<file path="config.mk">
export PLATFORM = asap7
export DESIGN_NAME = rs_encoder_serial
export DESIGN_NICKNAME = d
export VERILOG_FILES = /design/src/rtl/rs_pkg.sv /design/src/rtl/rs_parity_lfsr.sv /design/src/rtl/rs_encoder_serial.sv
export SDC_FILE = /design/constraint.sdc
export NUM_CORES = 1
export LEC_CHECK = 0
export BUFFER_PORTS_ARGS = -buffer_cell BUFx2_ASAP7_75t_R
export CAP_MARGIN = 30
export CORE_MARGIN = 1.5
export CORE_UTILIZATION = 60
export CORNER = BC
export CTS_BUF_LIST = BUFx4_ASAP7_75t_R
export CTS_CLUSTER_SIZE = 16
export DETAILED_ROUTE_END_ITERATION = 7
export PLACE_DENSITY = 0.83
export SETUP_SLACK_MARGIN = 2.0
export SKIP_LAST_GASP = 1
export SLEW_MARGIN = 25
export SYNTH_ARGS = -nofsm -noshare
export SYNTH_HDL_FRONTEND = slang
export SYNTH_HIERARCHICAL = 1
export SYNTH_MINIMUM_KEEP_SIZE = 0
export SYNTH_SLANG_ARGS = --single-unit
export TNS_END_PERCENT = 10
</file>
<file path="constraint.sdc">
# times in ps, capacitances in fF
create_clock -name clk -period 303 [get_ports clk]
set_input_delay 45.45 -clock clk [delete_from_list [all_inputs] [get_ports clk]]
set_output_delay 45.45 -clock clk [all_outputs]
set_load 3 [all_outputs]
</file>
<file path="src/rtl/rs_pkg.sv">
// Shared RS(7,5) over GF(2^3) definitions: field constants, symbol type,
// GF multiply and the encoder state type.
package rs_pkg;

   localparam int SYMBOL_WIDTH = 3;
   localparam int N            = 7;
   localparam int K            = 5;
   localparam int CNT_W        = $clog2(K);

   localparam logic [SYMBOL_WIDTH:0] PRIM_POLY = 4'b1011;

   typedef logic [SYMBOL_WIDTH-1:0] sym_t;

   localparam sym_t G1 = 3'd6;
   localparam sym_t G0 = 3'd3;

   typedef enum logic {
      COLLECT = 1'b0,
      EMIT    = 1'b1
   } enc_state_t;

   // Carry-less product followed by reduction modulo x^3+x+1, top bit first.
   function automatic sym_t gf_mul(sym_t a, sym_t b);
      logic [2*SYMBOL_WIDTH-2:0] p;
      p = '0;
      for (int i = 0; i < SYMBOL_WIDTH; i++) begin
         if (b[i]) begin
            p = p ^ ({{(SYMBOL_WIDTH-1){1'b0}}, a} << i);
         end
      end
      for (int i = 2*SYMBOL_WIDTH-2; i >= SYMBOL_WIDTH; i--) begin
         if (p[i]) begin
            p = p ^ ({{(SYMBOL_WIDTH-2){1'b0}}, PRIM_POLY} << (i - SYMBOL_WIDTH));
         end
      end
      return p[SYMBOL_WIDTH-1:0];
   endfunction

endpackage

</file>
<file path="src/rtl/rs_parity_lfsr.sv">
// Two-stage parity LFSR dividing by g(x)=x^2+G1*x+G0; exposes both the
// current remainder and the value it will take on the next shift.
module rs_parity_lfsr
   import rs_pkg::*;
(
   input  logic                    clk,
   input  logic                    reset,
   input  logic                    clr,
   input  logic                    shift,
   input  logic [SYMBOL_WIDTH-1:0] sym_in,
   output logic [SYMBOL_WIDTH-1:0] r1,
   output logic [SYMBOL_WIDTH-1:0] r0,
   output logic [SYMBOL_WIDTH-1:0] r1_next,
   output logic [SYMBOL_WIDTH-1:0] r0_next
);

   sym_t r1_q;
   sym_t r0_q;
   sym_t fb;

   assign fb      = sym_in ^ r1_q;
   assign r1_next = r0_q ^ gf_mul(fb, G1);
   assign r0_next = gf_mul(fb, G0);

   always_ff @(posedge clk or posedge reset) begin
      if (reset) begin
         r1_q <= '0;
         r0_q <= '0;
      end else if (clr) begin
         r1_q <= '0;
         r0_q <= '0;
      end else if (shift) begin
         r1_q <= r1_next;
         r0_q <= r0_next;
      end
   end

   assign r1 = r1_q;
   assign r0 = r0_q;

endmodule

</file>
<file path="src/rtl/rs_encoder_serial.sv">
// Systematic RS(7,5) encoder: collects K symbols over a valid/ready link and
// presents the full codeword {c6..c0} on a second valid/ready link.
module rs_encoder_serial
   import rs_pkg::*;
(
   input  logic                      clk,
   input  logic                      reset,
   input  logic                      msg_valid,
   output logic                      msg_ready,
   input  logic [SYMBOL_WIDTH-1:0]   msg_sym,
   output logic                      cw_valid,
   input  logic                      cw_ready,
   output logic [N*SYMBOL_WIDTH-1:0] codeword
);

   enc_state_t                state_q, state_d;
   logic [CNT_W-1:0]          cnt_q, cnt_d;
   logic [N*SYMBOL_WIDTH-1:0] cw_q, cw_d, cw_load;
   sym_t                      msg_buf_q [K-1];
   logic                      msg_xfer;
   logic                      lfsr_clr;
   sym_t                      r1_cur, r0_cur, r1_next, r0_next;
   logic                      lfsr_state_unused;

   assign msg_xfer = msg_valid && msg_ready;

   rs_parity_lfsr u_lfsr (
      .clk     (clk),
      .reset   (reset),
      .clr     (lfsr_clr),
      .shift   (msg_xfer),
      .sym_in  (msg_sym),
      .r1      (r1_cur),
      .r0      (r0_cur),
      .r1_next (r1_next),
      .r0_next (r0_next)
   );

   // The registered remainder is only observed through r*_next at load time.
   assign lfsr_state_unused = ^{r1_cur, r0_cur};

   // Buffer slot gi holds c[N-1-gi]; the final symbol and parity bypass it.
   genvar gi;
   generate
      for (gi = 0; gi < K-1; gi++) begin : g_pack
         assign cw_load[(N-1-gi)*SYMBOL_WIDTH +: SYMBOL_WIDTH] = msg_buf_q[gi];
      end
   endgenerate

   assign cw_load[(N-K)*SYMBOL_WIDTH +: SYMBOL_WIDTH] = msg_sym;
   assign cw_load[SYMBOL_WIDTH +: SYMBOL_WIDTH]       = r1_next;
   assign cw_load[0 +: SYMBOL_WIDTH]                  = r0_next;

   always_ff @(posedge clk or posedge reset) begin
      if (reset) begin
         for (int i = 0; i < K-1; i++) begin
            msg_buf_q[i] <= '0;
         end
      end else begin
         for (int i = 0; i < K-1; i++) begin
            if (msg_xfer && cnt_q == CNT_W'(i)) begin
               msg_buf_q[i] <= msg_sym;
            end
         end
      end
   end

   always_comb begin
      state_d   = state_q;
      cnt_d     = cnt_q;
      cw_d      = cw_q;
      msg_ready = 1'b0;
      cw_valid  = 1'b0;
      lfsr_clr  = 1'b0;
      case (state_q)
         COLLECT: begin
            msg_ready = 1'b1;
            if (msg_valid) begin
               if (cnt_q == CNT_W'(K-1)) begin
                  state_d = EMIT;
                  cnt_d   = '0;
                  cw_d    = cw_load;
               end else begin
                  cnt_d = cnt_q + CNT_W'(1);
               end
            end
         end
         EMIT: begin
            cw_valid = 1'b1;
            if (cw_ready) begin
               state_d  = COLLECT;
               lfsr_clr = 1'b1;
            end
         end
         default: begin
            state_d = COLLECT;
         end
      endcase
   end

   always_ff @(posedge clk or posedge reset) begin
      if (reset) begin
         state_q <= COLLECT;
         cnt_q   <= '0;
         cw_q    <= '0;
      end else begin
         state_q <= state_d;
         cnt_q   <= cnt_d;
         cw_q    <= cw_d;
      end
   end

   assign codeword = cw_q;

endmodule
</file>
After elaboration in Yosys (flattened, before gate mapping). Cells that the tools add are included.

Memories kept: 0. Bits in latches: 0. Bits in read-only memories: 0. Register bits after elaboration: 43. Word-level logic and storage cells: 49. Output and inout port bits: 23. RAM bits: 0. Input bits: 7.

Bitwise operators: 9. $lt $le $gt $ge: 0. Reductions and logical operators: 9. $add $sub $neg: 1. Eq/ne operators: 4. Shift-type cells: 0. Divide/modulo/power cells: 0. Muxes and demuxes: 17. $mul: 0.

Operators with widths (count): $mux 3 (7); $not 2->2 (4); $mux 1 (7); $eq 3x2->1 const B (2); $xor 3x3->3 (2); $logic_and 1x1->1 (5); $xor 4x5->5 (1); $mux 2 (2); $xor 3x4->4 (1); $add 3x1->3 const B (1); $eq 3x1->1 const B (1); $eq 3x3->1 const B (1); $logic_not 3->1 (1); $reduce_and 3->1 (1); $pmux 1 s2 (1); $reduce_and 2->1 (1); $reduce_bool 2->1 (1); $not 1->1 (1).

Logic depth before layout (Yosys ltp).
Depth in word-level cells: 9. Gate-level depth with buffers: 7. Mapped depth without buffers: 6.

Hierarchy. Netlist, hierarchy kept.

Modules (own cells, without submodules): rs_encoder_serial (cells an instance 159, seq. area each 14.026 um2, instances 1, area an instance 25.063 um2); rs_parity_lfsr (cells an instance 50, seq. area each 2.274 um2, instances 1, area an instance 6.648 um2).

Worst setup path before layout. No wires, ideal clock.

Path kind: reg2reg. Start point: reg u_lfsr.r1_q[2] (netlist: u_lfsr/r1[2]). End point: reg cw_q[5] (netlist: codeword[5]). Path slack: 114.0 ps. Arrival: 174.3 ps. Library setup time: 14.7 ps. Period minus slack after synthesis: 189.0 ps. Buffers on the path: 0. Stages on the path, launching flop included: 7. Cell sequence: DFFASRHQNx1 > XOR2x1 > XOR2x2 > XNOR2x2 > XNOR2x1 > OR2x2 > OA21x2.

Cells in the longest elaborated chain, start to end: 4.

RTL lines: start, declared (RTL line rs_parity_lfsr.sv:17) `sym_t r1_q;`; start signal, assigned (RTL line rs_parity_lfsr.sv:33) `r1_q <= r1_next;`; $xor 3x3->3 (RTL line rs_parity_lfsr.sv:21) `assign fb = sym_in ^ r1_q;`; $xor 4x5->5 (RTL line rs_pkg.sv:28) `p = p ^ ({{(SYMBOL_WIDTH-1){1'b0}}, a} << i);`; $mux 3 (RTL line rs_pkg.sv:32) `if (p[i]) begin`; $xor 3x3->3 (RTL line rs_parity_lfsr.sv:22) `assign r1_next = r0_q ^ gf_mul(fb, G1);`; net cw_load[5] (RTL line rs_encoder_serial.sv:18) `logic [N*SYMBOL_WIDTH-1:0] cw_q, cw_d, cw_load;`; end signal, assigned (RTL line rs_encoder_serial.sv:109) `cw_q <= cw_d;`; end, declared (RTL line rs_encoder_serial.sv:18).

The timed path passes the listed nets, and every way through them passes these cells. A chain may end at the register's enable or synchronous reset.

Worst setup path after layout.
Start point: reg cnt_q[0]. End point: reg cw_q[9] (netlist: codeword[9]).

Cells in the longest elaborated chain, start to end: 2.

RTL lines: start, declared (RTL line rs_encoder_serial.sv:17) `logic [CNT_W-1:0] cnt_q, cnt_d;`; start signal, assigned (RTL line rs_encoder_serial.sv:108) `cnt_q <= cnt_d;`; $eq 3x3->1 (RTL line rs_encoder_serial.sv:79) `if (cnt_q == CNT_W'(K-1)) begin`; $reduce_and 3->1 (no line).

No other way between the ends.

==> flow_metrics.tcl <==
set metrics [dict create \
    cts-resized-gates 0 \
    num_vias 1902 \
    insertion_delay_ps 42 \
    postCtsSetupBuffers 0 \
    dieHeight_um 10.3 \
    cp-startpoint "cnt_q[0]" \
    boundaryPins 30 \
    core_um2 50.8 \
    status "completed" \
    dpl.hpwl_um 368 \
    crit_end "codeword[9]" \
    wl_per_cell_um 1.51 \
    cpMaxStageDelayCell "AND5x2" \
    finalSetupTns_ps 0 \
    fin_crit_sh_pct 64.9 \
    synthesis.area_um2 31.6 \
    grt_pass1_wl_um 795 \
    initial_core_util_pct 62.2 \
    cts_tree "built" \
    maxCapViolations 0 \
    synthCells 206 \
    rr_worst_depth 2 \
    end_kind "flop" \
    min_path_type "input port to flop" \
    cts_root_buf "BUFx4" \
    power.leakage_uw 0.0180 \
    cts_num_sinks 43 \
    hold_violations 0 \
    crit_type "flop to flop" \
    tightest_slew_ps 107 \
    relSlewSlack_pct 66.6 \
    ctsHtreeMaxLevel 2 \
    fin_ws_ps 106 \
    cts.clk_slew.worst_paths_ps 18 \
    grt_pass1_vias 1771 \
    ir_drop_uv 6270 \
    cts_made_buffers 5 \
    worstPathRequired_ps 332 \
    antenna_cells 0 \
    start_kind "flop" \
    slowest_delay_ps 77 \
    syn2layout_area_growth_pct 16.0 \
    path_cells "AND5x2, OA21x2" \
    rsz0062_at_grt "false" \
    dieArea_um2 105 \
    viasPerCell 5.78 \
    worst_ep_arrival_time_ps 226 \
    yosys_warnings 33 \
    place_congestion 0.518 \
    finalCriticalPeriod_ps 197 \
    dp_slack_ps 94.0 \
    dr.pass1.iters 3 \
    layout.nets 283 \
    drc 0 \
    drt_iter0_markers 63 \
    drive_above_1_share_pct 37.5 \
    clk_path_buf_depth 2 \
    setup_violations 0 \
    grt-ovfl-total 0 \
    die_x_um 10.3 \
    io_buffers 29 \
    num_rows 26 \
    r2r-end "codeword[9]" \
    antenna_left 0 \
    power_density_mw_per_mm2 31600 \
    slew_violations 0 \
    grt_util_all_layers_pct 6.09 \
    r2r_start "cnt_q[0]" \
    skew_ps 2.41 \
    syn_area_per_cell_um2 0.153 \
    fmax_mhz 5080 \
    wl_um 497 \
    ctsHoldBuffers 0 \
    r2r_setup_slack_ps 106 \
    grt_max_degree 34 \
    crit_fanout 33 \
]
[registers in the layout (all words and copies together), names as in the netlist]
name / flops
codeword: 21
cw_load: 12
cnt_q: 3
u_lfsr/r0: 3
u_lfsr/r1: 3
state_q: 1
[layer usage]
metal / GRT usage (%) / wire length [µm] / part of all wire (%) / vias to the layer above
M1: - / - / - / 735
M2: 13.7 / 188 / 38 / 1049
M3: 12.1 / 249 / 50 / 97
M4: 2.25 / 43 / 8.7 / 21
M5: 1.76 / 16 / 3.2 / 0
M6: 0 / 0 / 0 / 0
M7: 0 / 0 / 0 / -
[placed cells by master, fill, tap and decap left out, types with 3 or more instances in the layout]
master and count:
TIEHIx1 43, OA21x2 38, NAND2x1 27, XNOR2x1 3, XNOR2x2 6, INVx1 34, AO21x1 4, BUFx2 29
OR2x2 9, DFFASRHQNx1 43, OR3x1 6, BUFx4 6
[worst min path at each step]
stage                            start           end  slack [ps]  cells after the start
final                         cw_ready       state_q           8                      2
after global routing          cw_ready       state_q           7                      2
after CTS                     cw_ready       state_q           7                      2
after detailed placement   codeword[9]   codeword[9]          49                      2
after global placement    codeword[19]  codeword[19]          49                      2
after floorplan               cw_ready       state_q          41                      1
[through the flow]
stage	area [µm²]	hold WS (ps)	cells	total power, µW	utilization [%]
6_report	36.6	8.23	329	1160	72.1
5_1_grt	36.6	6.58	329	1200	72.1
4_1_cts	36.6	7.27	329	1160	72.1
3_5_place_dp	35.9	48.9	321	1040	70.6
3_3_place_gp	35.9	48.6	321	1040	70.6
2_1_floorplan	33.4	41.0	247	964	-
[critical path, delay by kind of cell, from the launching register on]
kind             cells  cell delay [ps]
AND/OR/NAND/NOR      1               77
AO/OA/AOI/OAI        1               29
flip-flops           1               71
[area by class of cell]
class,instances,area [µm²]
Multi-Input combinational cell,116,12.3
Tie cell,43,1.88
Fill cell,272,14.2
Clock buffer,6,0.612
Timing Repair Buffer,30,2.20
Sequential cell,43,16.3
Clock inverter,2,0.146
Inverter,37,1.72
Tap cell,52,1.52
[power by group]
part	internal (µW)	switching [µW]
Clock	51.0	69.8
Sequential	375	82.5
Combinational	308	271
Total	734	424
Power figures use the tool's default switching activity.
